===== src/rtl/btn_evt_pkg.sv =====
// btn_evt_pkg: shared event-type and per-button FSM state encodings for button_event_arbiter
package btn_evt_pkg;
  localparam logic [1:0] EVT_SHORT  = 2'b00;
  localparam logic [1:0] EVT_LONG   = 2'b01;
  localparam logic [1:0] EVT_REPEAT = 2'b10;
  typedef enum logic [1:0] {ARM, IDLE, PRESS, HELD} btn_state_e;
  // Index of the k-th slot scanned when the round-robin search starts at base.
  function automatic int rr_idx(input int base, input int k, input int n);
    return (base + k) % n;
  endfunction
endpackage


===== src/rtl/btn_press_fsm.sv =====
// btn_press_fsm: classifies one debounced button into SHORT / LONG / REPEAT events
// Ports:
//   clk, rst          system clock, synchronous active-high reset
//   btn_i             debounced button level, 1 = pressed
//   evt_raise_o       one-cycle pulse: an event is raised at the coming clock edge
//   evt_kind_o        event type accompanying evt_raise_o
// Build option: BTN_AUTO_REPEAT_EN adds the repeat counter and REPEAT events.
module btn_press_fsm
  import btn_evt_pkg::*;
#(
  parameter int LONG_TICKS = 50_000_000
`ifdef BTN_AUTO_REPEAT_EN
  , parameter int REPEAT_TICKS = 10_000_000
`endif
) (
  input  logic       clk,
  input  logic       rst,
  input  logic       btn_i,
  output logic       evt_raise_o,
  output logic [1:0] evt_kind_o
);
  localparam int HW = $clog2(LONG_TICKS + 1);
  btn_state_e state_q;
  logic [HW-1:0] hold_q;
  logic long_hit;
  // The raise is decoded from the current state so the pending slot captures it on the same edge the FSM moves.
  assign long_hit = state_q == PRESS && btn_i && hold_q == HW'(LONG_TICKS - 1);
`ifdef BTN_AUTO_REPEAT_EN
  localparam int RW = $clog2(REPEAT_TICKS);
  logic [RW-1:0] rep_q;
  logic rep_hit;
  assign rep_hit     = state_q == HELD && btn_i && rep_q == RW'(REPEAT_TICKS - 1);
  assign evt_raise_o = (state_q == PRESS && !btn_i) || long_hit || rep_hit;
  assign evt_kind_o  = long_hit ? EVT_LONG : rep_hit ? EVT_REPEAT : EVT_SHORT;
`else
  assign evt_raise_o = (state_q == PRESS && !btn_i) || long_hit;
  assign evt_kind_o  = long_hit ? EVT_LONG : EVT_SHORT;
`endif
  always_ff @(posedge clk) begin
    if (rst) begin
      state_q <= ARM;
      hold_q  <= '0;
`ifdef BTN_AUTO_REPEAT_EN
      rep_q   <= '0;
`endif
    end else begin
      case (state_q)
        ARM:   if (!btn_i) state_q <= IDLE;
        IDLE:  if (btn_i) begin
          state_q <= PRESS;
          hold_q  <= HW'(1);
        end
        // Release is tested first, so a release on the threshold cycle is a SHORT.
        PRESS: if (!btn_i) state_q <= IDLE;
          else if (long_hit) begin
            state_q <= HELD;
`ifdef BTN_AUTO_REPEAT_EN
            rep_q   <= '0;
`endif
          end else hold_q <= hold_q + 1'b1;
        HELD:  if (!btn_i) state_q <= IDLE;
`ifdef BTN_AUTO_REPEAT_EN
          else rep_q <= rep_hit ? '0 : rep_q + 1'b1;
`endif
      endcase
    end
  end
endmodule


===== src/rtl/button_event_arbiter.sv =====
// button_event_arbiter: turns debounced buttons into SHORT/LONG/REPEAT events on one valid/ready port
// Ports:
//   clk, rst          system clock, synchronous active-high reset
//   btn_in            debounced button levels, 1 = pressed
//   evt_valid         event available
//   evt_ready         consumer accepts when evt_valid && evt_ready
//   evt_btn           index of the button that produced the event
//   evt_type          00 SHORT, 01 LONG, 10 REPEAT
//   evt_overrun       sticky: a pending event was overwritten before being granted
// Build option: BTN_AUTO_REPEAT_EN enables REPEAT events while a button is held after LONG.
module button_event_arbiter
  import btn_evt_pkg::*;
#(
  parameter int NUM_BTN      = 4,
  parameter int LONG_TICKS   = 50_000_000,
  parameter int REPEAT_TICKS = 10_000_000
) (
  input  logic                       clk,
  input  logic                       rst,
  input  logic [NUM_BTN-1:0]         btn_in,
  output logic                       evt_valid,
  input  logic                       evt_ready,
  output logic [$clog2(NUM_BTN)-1:0] evt_btn,
  output logic [1:0]                 evt_type,
  output logic                       evt_overrun
);
  localparam int BW = $clog2(NUM_BTN);
  logic [NUM_BTN-1:0] evt_raise;
  logic [NUM_BTN-1:0][1:0] evt_kind;
  logic [NUM_BTN-1:0] pend_q, pend_d, clr;
  logic [NUM_BTN-1:0][1:0] ptype_q, ptype_d;
  logic [BW-1:0] ptr_q, ptr_d, btn_q, btn_d, gidx;
  logic [1:0] type_q, type_d;
  logic valid_q, valid_d, ovr_q, ovr_d, gnt_ok, load;
  if (NUM_BTN < 2 || LONG_TICKS < 2 || REPEAT_TICKS < 2) begin : g_bad_params
    $error("button_event_arbiter: NUM_BTN, LONG_TICKS and REPEAT_TICKS must be >= 2");
  end
  for (genvar i = 0; i < NUM_BTN; i++) begin : g_btn
    btn_press_fsm #(
      .LONG_TICKS(LONG_TICKS)
`ifdef BTN_AUTO_REPEAT_EN
      , .REPEAT_TICKS(REPEAT_TICKS)
`endif
    ) u_fsm (
      .clk        (clk),
      .rst        (rst),
      .btn_i      (btn_in[i]),
      .evt_raise_o(evt_raise[i]),
      .evt_kind_o (evt_kind[i])
    );
  end
  always_comb begin
    gnt_ok = 1'b0;
    gidx   = '0;
    // Scan from the far end back towards ptr so the nearest set slot wins.
    for (int k = NUM_BTN - 1; k >= 0; k--) begin
      if (pend_q[rr_idx(int'(ptr_q), k, NUM_BTN)]) begin
        gnt_ok = 1'b1;
        gidx   = BW'(rr_idx(int'(ptr_q), k, NUM_BTN));
      end
    end
    load    = gnt_ok && (!valid_q || evt_ready);
    clr     = load ? NUM_BTN'(1) << gidx : '0;
    // A slot granted this edge is free again, so a new event for it is not an overrun.
    pend_d  = (pend_q & ~clr) | evt_raise;
    ovr_d   = ovr_q | (|(pend_q & ~clr & evt_raise));
    for (int i = 0; i < NUM_BTN; i++) ptype_d[i] = evt_raise[i] ? evt_kind[i] : ptype_q[i];
    valid_d = load || (valid_q && !evt_ready);
    btn_d   = load ? gidx : btn_q;
    type_d  = load ? ptype_q[gidx] : type_q;
    ptr_d   = !load ? ptr_q : gidx == BW'(NUM_BTN - 1) ? '0 : gidx + 1'b1;
  end
  always_ff @(posedge clk) begin
    if (rst) begin
      pend_q  <= '0;
      ptype_q <= '0;
      ptr_q   <= '0;
      valid_q <= 1'b0;
      btn_q   <= '0;
      type_q  <= EVT_SHORT;
      ovr_q   <= 1'b0;
    end else begin
      pend_q  <= pend_d;
      ptype_q <= ptype_d;
      ptr_q   <= ptr_d;
      valid_q <= valid_d;
      btn_q   <= btn_d;
      type_q  <= type_d;
      ovr_q   <= ovr_d;
    end
  end
  assign evt_valid   = valid_q;
  assign evt_btn     = btn_q;
  assign evt_type    = type_q;
  assign evt_overrun = ovr_q;
endmodule

===== config.mk =====
export PLATFORM = asap7
export DESIGN_NAME = button_event_arbiter
export DESIGN_NICKNAME = d
export VERILOG_FILES = /design/src/rtl/btn_evt_pkg.sv /design/src/rtl/btn_press_fsm.sv /design/src/rtl/button_event_arbiter.sv
export SDC_FILE = /design/constraint.sdc
export NUM_CORES = 1
export LEC_CHECK = 0
export CORE_ASPECT_RATIO = 0.7
export CORE_MARGIN = 1.2
export CORE_UTILIZATION = 50
export CORNER = TC
export DETAILED_ROUTE_END_ITERATION = 12
export DONT_BUFFER_PORTS = 1
export PLACE_DENSITY = 0.78
export SYNTH_ARGS = -nofsm -noshare
export SYNTH_HDL_FRONTEND = slang
export SYNTH_SLANG_ARGS = --single-unit

===== constraint.sdc =====
# times in ps, capacitances in fF
create_clock -name clk -period 955 [get_ports clk]
set_clock_uncertainty 5 [all_clocks]
set_input_delay 47.75 -clock clk [delete_from_list [all_inputs] [get_ports clk]]
set_output_delay 47.75 -clock clk [all_outputs]
set_load 3 [all_outputs]

==> results of run 1 <==
## worst max-delay path: cells and delay by family (launching register included)
family	cells	cell delay, ps
flops	1	73
simple gates	4	173
compound gates	3	131
## area by class of cell
class                           count  area, um2  area share [%]
Clock buffer                       27       5.67            5.73
Clock inverter                      4      0.321           0.324
Inverter                           56       2.45            2.48
Multi-Input combinational cell    472       50.0            50.6
Sequential cell                   127       37.0            37.4
Tap cell                           82       2.39            2.42
Tie cell                            1     0.0437          0.0442
Timing Repair Buffer               14       1.02            1.03
## repair_timing
action,CTS,global route
hold buffers,13,1
hold endpoints to repair,22,1
endpoints found under the setup margin,0,0
## routing by layer
metal / vias up / global-route usage (%) / share of wire, %
M7: - / 0 / 0
M6: 0 / 0 / 0
M5: 0 / 1.41 / 1.5
M4: 28 / 2.33 / 7.9
M3: 281 / 13.2 / 47
M2: 3324 / 17.7 / 44
M1: 2427 / - / -
## layout by cell type, fill, tap and decap left out, types with 9 or more instances in the layout
cell / netlist / final
OR5x1: 9 / 9
BUFx2: 21 / 14
OR2x2: 21 / 21
OA211x2: 32 / 32
XNOR2x2: 15 / 15
OR3x1: 56 / 56
OR4x1: 31 / 31
INVx1: 56 / 56
AND3x1: 58 / 58
NOR3x1: 11 / 11
OA21x2: 14 / 14
BUFx10: 0 / 18
AO21x1: 20 / 20
AND2x2: 35 / 35
NOR2x1: 22 / 22
XOR2x2: 13 / 13
DFFHQNx1: 127 / 127
OAI21x1: 48 / 48
NAND2x1: 40 / 40
AOI21x1: 14 / 14
## flip-flops by register name, summed over array words and instances, names as in the netlist
signal               flops
evt_overrun              1
evt_btn                  2
ptype_q                  4
ptr_q                    2
evt_valid                1
evt_type                 1
g_btn.u_fsm.state_q      8
g_btn.u_fsm.hold_q     104
pend_q                   4
## power by group through the flow
stage / clock network, mW / registers [mW] / logic [mW]
floorplan: 0 / 0.167 / 0.0122
global placement: 0 / 0.167 / 0.0118
detailed placement: 0 / 0.167 / 0.0120
CTS: 0.190 / 0.162 / 0.0137
global route: 0.195 / 0.162 / 0.0145
finish: 0.189 / 0.162 / 0.0137
## cells by family (layout without fill, tap and decap cells)
family / Yosys count / after routing
AND/OR/NAND/NOR: 298 / 298
AO/OA/AOI/OAI: 146 / 146
flip-flops: 127 / 127
buffers and inverters: 80 / 101
XOR/XNOR: 28 / 28
other: 1 / 1
## path summary, 6_finish.rpt
| kind | cells past startpoint | end | startpoint |
|---|---|---|---|
| worst max-delay path | 7 | g_btn[2].u_fsm.hold_q[24] | g_btn[2].u_fsm.hold_q[16] |
| worst max register to register | 7 | g_btn[2].u_fsm.hold_q[24] | g_btn[2].u_fsm.hold_q[16] |
| worst min register to register | 1 | g_btn[1].u_fsm.hold_q[3] | g_btn[1].u_fsm.hold_q[3] |
| worst min-delay path | 4 | evt_valid | evt_ready |
==> key figures, run 1 <==
Status
  • Outcome: completed

Timing
  • RSZ-0062 raised after global routing: false
  • WHS: 4.97 ps
  • Least-Margin Pin Slew: about 170 ps
  • Worst slew margin: a little under half
  • Final setup TNS: 0 ps
  • Setup violators final: 0
  • Final hold vios: 0
  • Max Fclk: around 2400 MHz
  • Min cycle time layout: 408 ps
  • Fin crit share: 42.8%
  • Max-slew violations: 0
  • Final WS setup: roughly 550 ps

Placement
  • HPWL after DPL: roughly 1 mm
  • Place WS: 551 ps
  • Input/output buffers: 0
  • Placed cell area: around 92 um2
  • Inst Count DP: approximately 740
  • Routability cong.: 0.539

Critical path
  • CP cell instances: AND4x1 > AND5x1 > AND4x1 > NOR2x1 > AOI21x1 > OAI21x1 > AOI21x1
  • CP Launch Type: register
  • Critical Path Max Stage Delay: a little over 80 ps
  • Critical path peak fanout: 24
  • Slowest cell on the critical path: AOI21x1
  • Reg2reg setup slack: approximately 550 ps
  • CP Capture Type: register
  • WP data required: between 1000 and 1500 ps
  • Critical path arrival: 470 ps
  • CP Class: reg -> reg

Synthesis
  • Count leader, synth: DFFHQNx1
  • Syn Std Cell Area: ~92 um2
  • Post-synthesis xor/xnor area fraction: 4.90%
  • Post-synthesis adder-cell area fraction: 0%
  • Synth async-reset ratio: 0%
  • Syn nets: 687
  • Yosys warnings: 1
  • Simple-gate portion of the synthesized area: a little under a third
  • Top post-synthesis cells by count: 127 x DFFHQNx1, 58 x AND3x1, 56 x INVx1, 56 x OR3x1, 48 x OAI21x1
  • Top_reg_cell synth: DFFHQNx1
  • Yosys reg bits: ~130
  • Register area share after synthesis: 40.4%
  • Compound-Gate Fraction of Synth Area: between 10% and 20%
  • Post-synth top area share: 40.4%
  • Synth top area cells: DFFHQNx1 40%, OAI21x1 6.1%, AND3x1 5.5%, OR3x1 5.3%, OA211x2 4.1%
  • Post-synth top area cell: DFFHQNx1
  • Main combinational cell family by area after synthesis: simple AND/OR/NAND/NOR gates
  • Unique masters post-synth: 36
  • Synthesized netlist cell count: 680
  • Syn Area/Cell: approximately 0.13 um2

Pwr
  • Pwr/cell area: 3690 mW/mm2
  • Clock power frac: between 50 and 60%
  • Flop pwr share: 44.4%
  • Pleak: ~91 nW
  • Maximum VDD drop: 2770 uV
  • Total power draw: about 0.37 mW
  • Internal: between 0.2 and 0.3 mW
  • Net Switching: ~0.075 mW
  • Sw Share: about a fifth
  • Comb pwr share: approximately 3.8%

Clock tree
  • Max clock buf depth: 2
  • Skew-Pair Late Insertion Delay: around 83 ps
  • H-tree level count: 4
  • PostCTS Resize Cnt: 0
  • Root buf cell: BUFx4
  • Post-CTS Setup Inserts: 0
  • Worst-path clk slew: roughly 14 ps
  • CTS Buf Count: 17
  • CTS tree: done
  • Sink Count: 127

GRT
  • Vias in the first global route: around 5600
  • GR Util All Layers: a little over 7%
  • Pin count of the biggest net entering global routing: 26
  • Remaining global-route overflow: 0
  • First-pass GRT wire length: around 2.5 mm

Floorplan
  • Die height: between 10 and 15 um
  • Ports: 13
  • Core ar.: 178 um2
  • Die Wd: ~19 um
  • # rows: between 40 and 50
  • Starting Density: 51.4%
  • DIE AREA: about 250 um2

Layout
  • Final Non-Filler Cells: roughly 780
  • Design Area, Final: around 99 um2
  • Area growth, synth to finish: 8.06%
  • Nets: roughly 700
  • Share of cells above drive strength 1: between 20% and 30%
  • Ant. Diodes: 0
  • Final core utilization: a little under three fifths
  • FILL cells: between 700 and 800

Detailed routing
  • DRT Wirelength: approximately 1.4 mm
  • DR WL/cell: approximately 1.8 um
  • Routed via count: about 6100
  • Drt pass-1 iters: 4
  • Vias per cell: 7.74
  • M3 WL post-DR: 674 um
  • Routed M2 length: around 630 um
  • M4 wire len: approximately 110 um
  • DRT antenna net count: 0
  • # DRC: 0
  • Starting DRC count in detailed routing: roughly 150

Flow run
  • Max-cap violation count: 0

Hold path
  • Hold Path Class: in -> reg
(Power assumes the default switching activity.)
==> run 2, diff against run 1 <==
--- a/config.mk
+++ b/config.mk
@@ -5,13 +5,14 @@
 export SDC_FILE = /design/constraint.sdc
 export NUM_CORES = 1
 export LEC_CHECK = 0
+export ABC_AREA = 1
 export CORE_ASPECT_RATIO = 0.7
 export CORE_MARGIN = 1.2
 export CORE_UTILIZATION = 50
 export CORNER = TC
 export DETAILED_ROUTE_END_ITERATION = 12
 export DONT_BUFFER_PORTS = 1
-export PLACE_DENSITY = 0.78
+export PLACE_DENSITY = 0.8
 export SYNTH_ARGS = -nofsm -noshare
 export SYNTH_HDL_FRONTEND = slang
 export SYNTH_SLANG_ARGS = --single-unit
==> constraint.sdc (replaced) <==
# times in ps, capacitances in fF
create_clock -name clk -period 340 [get_ports clk]
set_clock_uncertainty 5 [all_clocks]
set_input_delay 17 -clock clk [delete_from_list [all_inputs] [get_ports clk]]
set_output_delay 17 -clock clk [all_outputs]
set_load 3 [all_outputs]
==> key figures, run 2 <==
Status
  • Outcome: completed

Pwr
  • Net Switching: around 0.24 mW
  • Comb pwr share: 7.7%
  • Pwr/cell area: 8130 mW/mm2
  • Maximum VDD drop: roughly 2900 uV
  • Flop pwr share: 43.2%
  • Internal: about 0.81 mW
  • Pleak: 121 nW
  • Total power draw: 1.05 mW
  • Clock power frac: roughly half
  • Sw Share: around a quarter

Floorplan
  • Starting Density: about half
  • # rows: 46
  • DIE AREA: about 320 um2
  • Ports: 13
  • Die Wd: between 20 and 25 um
  • Die height: ~15 um
  • Core ar.: 227 um2

Clock tree
  • H-tree level count: 4
  • CTS tree: done
  • Worst-path clk slew: 15 ps
  • Sink Count: between 100 and 150
  • Skew-Pair Late Insertion Delay: 85 ps
  • Root buf cell: BUFx4
  • CTS Buf Count: 17
  • Max clock buf depth: 2

Layout
  • Commonest cells after routing, fill and taps aside: 127 x DFFHQNx1, 124 x INVx1, 96 x NAND2x1, 90 x NOR2x1, 88 x AOI21x1
  • FILL cells: 1062
  • Commonest non-fill, non-tap cell in the layout: DFFHQNx1
  • Ant. Diodes: 0
  • Area growth, synth to finish: 9.84%
  • Design Area, Final: between 100 and 150 um2
  • Final core utilization: 57.0%
  • Regs by FF count: g_btn.u_fsm.hold_q: 104 flops, g_btn.u_fsm.state_q: 8 flops
  • Share of cells above drive strength 1: approximately 25%
  • Biggest register: g_btn.u_fsm.hold_q
  • Nets: between 1000 and 1500
  • Max FFs per register: about 100

Detailed routing
  • DR WL/cell: 1.73 um
  • Vias per cell: between 7 and 8
  • DRT Wirelength: 1.98 mm
  • Drt pass-1 iters: 4
  • Starting DRC count in detailed routing: around 140
  • DRT antenna net count: 0
  • # DRC: 0
  • Routed via count: between 8000 and 9000

Synthesis
  • Synth async-reset ratio: 0%
  • Synthesized netlist cell count: roughly 980
  • Count leader, synth: DFFHQNx1
  • Syn Area/Cell: between 0.1 and 0.15 um2
  • Top post-synthesis cells by count: 127 x DFFHQNx1, 124 x INVx1, 98 x NAND2x1
  • Top_reg_cell synth: DFFHQNx1
  • Syn Std Cell Area: about 120 um2
  • Syn nets: roughly 990
  • Post-synth top area share: 31.5%
  • Yosys warnings: 1
  • Post-synth top area cell: DFFHQNx1
  • Register area share after synthesis: 31.5%
  • Synth top area cells: DFFHQNx1 31%, AOI21x1 8.7%, NAND2x1 7.3%, NOR2x1 6.7%, AND3x1 4.9%
  • Unique masters post-synth: 37
  • Yosys reg bits: about 130

Critical path
  • CP Capture Type: register
  • Critical path peak fanout: 29
  • CP Class: reg -> reg
  • WP data required: 407 ps
  • Slowest cell on the critical path: DFFHQNx1
  • CP Launch Type: register
  • Critical Path Max Stage Delay: just over 60 ps
  • CP cell instances: NOR2x1 > AND3x2 > AND2x2 > AND4x2 > NAND2x2 > AND2x6 > BUFx6f > NAND3x1 > AOI21x1
  • Critical path arrival: approximately 400 ps

GRT
  • First-pass GRT wire length: roughly 3.3 mm
  • Vias in the first global route: 7325
  • Pin count of the biggest net entering global routing: 50
  • Remaining global-route overflow: 0
  • GR Util All Layers: ~8%

Placement
  • Routability cong.: around 0.56
  • Placed cell area: 120 um2
  • HPWL after DPL: ~1.4 mm
  • Input/output buffers: 0

Timing
  • Max-slew violations: 0
  • Max Fclk: 3000 MHz
  • Worst slew margin: between 50% and 60%
  • Least-Margin Pin Slew: ~150 ps
  • Fin crit share: a little over nine tenths
  • Setup violators final: 0
  • Min cycle time layout: 334 ps
  • Final hold vios: 0

Hold path
  • Hold Path Class: in -> reg

Flow run
  • Max-cap violation count: 0
[run 2: layer usage]
| metal | track usage, % | share of wire [%] | routed length, um | vias up |
|---|---|---|---|---|
| M5 | 1.58 | 1.2 | 24 | 0 |
| M2 | 20.4 | 45 | 893 | 4379 |
| M1 | - | - | - | 3344 |
| M3 | 14.3 | 46 | 900 | 378 |
| M4 | 1.87 | 8.0 | 159 | 28 |
| M6 | 0 | 0 | 0 | 0 |
| M7 | 0 | 0 | 0 | - |
[run 2: worst max-delay path: cells and delay by family, from the launching register on]
family | cells | cell delay [ps]
compound gates | 1 | 11
buf+inv | 1 | 33
flops | 1 | 62
simple gates | 7 | 200
[run 2: area by class of cell]
class	instances	area, um2	area share [%]
Sequential cell	127	37.0	28.7
Clock buffer	28	5.38	4.16
Inverter	138	6.34	4.91
Clock inverter	4	0.365	0.282
Timing Repair Buffer	75	6.59	5.10
Multi-Input combinational cell	678	70.8	54.8
Tap cell	92	2.68	2.08
Tie cell	1	0.0437	0.0339
[run 2: cell families (layout without fill, tap and decap cells)]
kind of cell | count (synthesis) | in the layout | share of synthesized area [%]
compound gates | 229 | 229 | 21.5
xor+xnor | 14 | 14 | 1.91
buf+inv | 172 | 245 | 8.45
flops | 127 | 127 | 31.5
other cells | 1 | 1 | 0.0372
simple gates | 435 | 435 | 36.7
[run 2: power by group through the flow]
stage | sequential (mW) | combinational (mW) | clock, mW
after CTS | 0.454 | 0.0782 | 0.521
after detailed placement | 0.468 | 0.0665 | 0
final | 0.454 | 0.0811 | 0.515
after global routing | 0.453 | 0.0849 | 0.535
after global placement | 0.468 | 0.0659 | 0
after floorplan | 0.468 | 0.0682 | 0
[run 2: path summary, 6_finish.rpt]
| kind | start | endpoint | slack (ps) | cells past startpoint |
|---|---|---|---|---|
| max | g_btn[0].u_fsm.hold_q[14] | g_btn[0].u_fsm.hold_q[21] | 6 | 9 |
| min | btn_in[3] | g_btn[3].u_fsm.hold_q[9] | 6 | 5 |
| max reg2reg | g_btn[0].u_fsm.hold_q[14] | g_btn[0].u_fsm.hold_q[21] | 6 | 9 |
| min reg2reg | g_btn[3].u_fsm.hold_q[5] | g_btn[3].u_fsm.hold_q[5] | 48 | 1 |
[run 2: what timing repair did]
action | 4_1_cts | 5_1_grt
endpoints found under the setup margin | 0 | 14
hold buffers | 29 | 0
setup buffers | 0 | 6
endpoints found under the hold margin | 119 | 0
[run 2: stage by stage]
| stage | setup slack [ps] | hold slack, ps | setup TNS [ps] | cells |
|---|---|---|---|---|
| finish | 6.20 | 6.29 | 0 | 1143 |
| global route | -1.23 | 3.24 | -1.41 | 1143 |
| CTS | 4.93 | 2.70 | 0 | 1136 |
| detailed placement | 7.45 | 9.97 | 0 | 1075 |
| global placement | 11.4 | 10.0 | 0 | 1075 |
| floorplan | 12.8 | 8.72 | 0 | 978 |
==> run 3, diff against run 2 <==
--- a/config.mk
+++ b/config.mk
@@ -8,11 +8,11 @@
 export ABC_AREA = 1
 export CORE_ASPECT_RATIO = 0.7
 export CORE_MARGIN = 1.2
-export CORE_UTILIZATION = 50
+export CORE_UTILIZATION = 35
 export CORNER = TC
 export DETAILED_ROUTE_END_ITERATION = 12
 export DONT_BUFFER_PORTS = 1
-export PLACE_DENSITY = 0.8
+export PLACE_DENSITY = 0.58
 export SYNTH_ARGS = -nofsm -noshare
 export SYNTH_HDL_FRONTEND = slang
 export SYNTH_SLANG_ARGS = --single-unit
==> key figures, run 3 (synthesis results as in run 2) <==
Timing
  • Final setup TNS: 0 ps
  • Max-slew violations: 0
  • Final hold vios: between 40 and 50
  • Min cycle time layout: 340 ps
  • Worst slew margin: 43.6%
  • WHS: -70.4 ps
  • Fin crit share: ~100%
  • Setup violators final: 0
  • Max Fclk: 2950 MHz
  • Least-Margin Pin Slew: 181 ps
  • RSZ-0062 raised after global routing: true

Pwr
  • Maximum VDD drop: around 5300 uV
  • Total power draw: 1.21 mW
  • Pwr/cell area: 9040 mW/mm2
  • Pleak: ~130 nW

Floorplan
  • Die Wd: between 20 and 25 um
  • Die height: approximately 18 um
  • Ports: 13
  • DIE AREA: 431 um2
  • Starting Density: 35.7%
  • Core ar.: between 300 and 400 um2
  • # rows: 56

Layout
  • Max FFs per register: ~100
  • Nets: around 1100
  • Commonest non-fill, non-tap cell in the layout: DFFHQNx1
  • Regs by FF count: g_btn.u_fsm.hold_q: 104 flops, g_btn.u_fsm.state_q: 8 flops
  • Area growth, synth to finish: 13.5%
  • Commonest cells after routing, fill and taps aside: 127 x DFFHQNx1, 123 x INVx1, 97 x NAND2x1, 90 x NOR2x1, 88 x AOI21x1
  • Biggest register: g_btn.u_fsm.hold_q
  • Ant. Diodes: 0
  • Share of cells above drive strength 1: 26.6%
  • FILL cells: ~1600

Critical path
  • CP Class: reg -> reg
  • Critical path peak fanout: 6
  • Reg2reg setup slack: 0.5 ps
  • R2R Path End: evt_type[0]
  • WP data required: about 400 ps
  • RR Startpoint: ptr_q[0]
  • CP Launch Type: register
  • Worst r2r path cells: 12
  • CP Capture Type: register
  • Critical path arrival: roughly 400 ps

Clock tree
  • CTS tree: done
  • Sink Count: approximately 130
  • Max clock buf depth: 2
  • Skew-Pair Late Insertion Delay: approximately 80 ps
  • H-tree level count: 4
  • Worst-path clk slew: 12 ps
  • Root buf cell: BUFx8
  • CTS Buf Count: 17

Detailed routing
  • Drt pass-1 iters: 4
  • DR WL/cell: roughly 1.8 um
  • Vias per cell: roughly 6.8
  • DRT antenna net count: 0
  • Routed via count: around 8100
  • # DRC: 0
  • Starting DRC count in detailed routing: 124
  • DRT Wirelength: roughly 2.2 mm

Placement
  • Routability cong.: 0.567
  • Input/output buffers: 0
  • HPWL after DPL: around 1.5 mm

GRT
  • GR Util All Layers: 6.26%
  • Pin count of the biggest net entering global routing: 56
  • Vias in the first global route: around 7500
  • Remaining global-route overflow: 0
  • First-pass GRT wire length: 3.57 mm
  • Grt M3 use: a little over 10%
  • GRT busiest layer: M2
  • M4 usage: under 10%
  • M2 Resource Use GR: about 18%

Hold path
  • Hold_sp: rst
  • Hold depth: 1
  • Hold Crit Endpoint: g_btn[2].u_fsm.hold_q[18]
  • Hold Path Class: in -> reg

Status
  • Violated checks: negative hold slack
  • Outcome: finished with violations

Flow run
  • Max-cap violation count: 0
run 3: cell count changes in the layout (fill, tap and decap cells not counted), sizes merged:
| cell | before | now |
|---|---|---|
| BUF | 103 | 127 |
| INV | 142 | 143 |
run 3: metal layers:
metal	wire, um	part of all wire (%)
M2	1110	51
M3	899	41
M4	133	6.1
M5	30	1.4
M6	0	0
M7	0	0
run 3: worst max-delay path by stage:
stage / start / to / slack (ps) / depth (start not counted)
6_report: ptr_q[0] / evt_type[0] / 0.5 / 12
5_1_grt: ptr_q[0] / evt_type[0] / -11 / 12
4_1_cts: ptr_q[0] / evt_type[0] / 0.1 / 12
3_5_place_dp: g_btn[1].u_fsm.hold_q[20] / g_btn[1].u_fsm.hold_q[7] / 4 / 9
3_3_place_gp: g_btn[2].u_fsm.hold_q[2] / g_btn[2].u_fsm.hold_q[23] / 7 / 10
2_1_floorplan: ptr_q[0] / evt_overrun / 13 / 12
run 3: final cells by class:
| cell class | count | area [um2] | area share [%] |
|---|---|---|---|
| flip-flops and latches | 127 | 37.0 | 27.7 |
| clock buffers | 26 | 7.30 | 5.47 |
| clock inverters | 5 | 0.394 | 0.295 |
| repair buffers | 101 | 8.37 | 6.27 |
| inverters | 138 | 6.36 | 4.76 |
| tie cells | 1 | 0.0437 | 0.0328 |
| multi-input cells | 678 | 70.7 | 53.0 |
| well taps | 112 | 3.27 | 2.45 |
run 3: critical path, stage by stage (launching register included):
cell	delay, ps
DFFHQNx1	64
BUFx6f	28
XNOR2x2	40
OAI21x1	13
NAND2x1	17
OAI21x1	16
NAND2x1	12
OAI21x1	39
BUFx3	32
NOR2x1	9
AO21x1	25
AOI21x1	14
AOI21x1	11
run 3: timing repair:
item	in CTS	in global routing
setup buffers	2	6
resized for setup	0	7
pin swaps	1	5
hold buffers	51	2
cloned	0	1
endpoints found under the hold margin	107	45
setup endpoints to repair	1	21
run 3: stage by stage:
| step | instances | setup slack (ps) | area, um2 | util [%] |
|---|---|---|---|---|
| after floorplan | 978 | 12.8 | 118 | - |
| after global placement | 1095 | 6.79 | 121 | 36.7 |
| after detailed placement | 1095 | 4.24 | 121 | 36.7 |
| after CTS | 1179 | 0.145 | 133 | 40.2 |
| after global routing | 1188 | -10.7 | 133 | 40.5 |
| final | 1188 | 0.482 | 133 | 40.5 |
run 3: report_power, final:
part	internal, mW	switching (mW)	total, mW
logic	0.0300	0.0482	0.0783
clock network	0.458	0.214	0.672
registers	0.452	0.00391	0.456
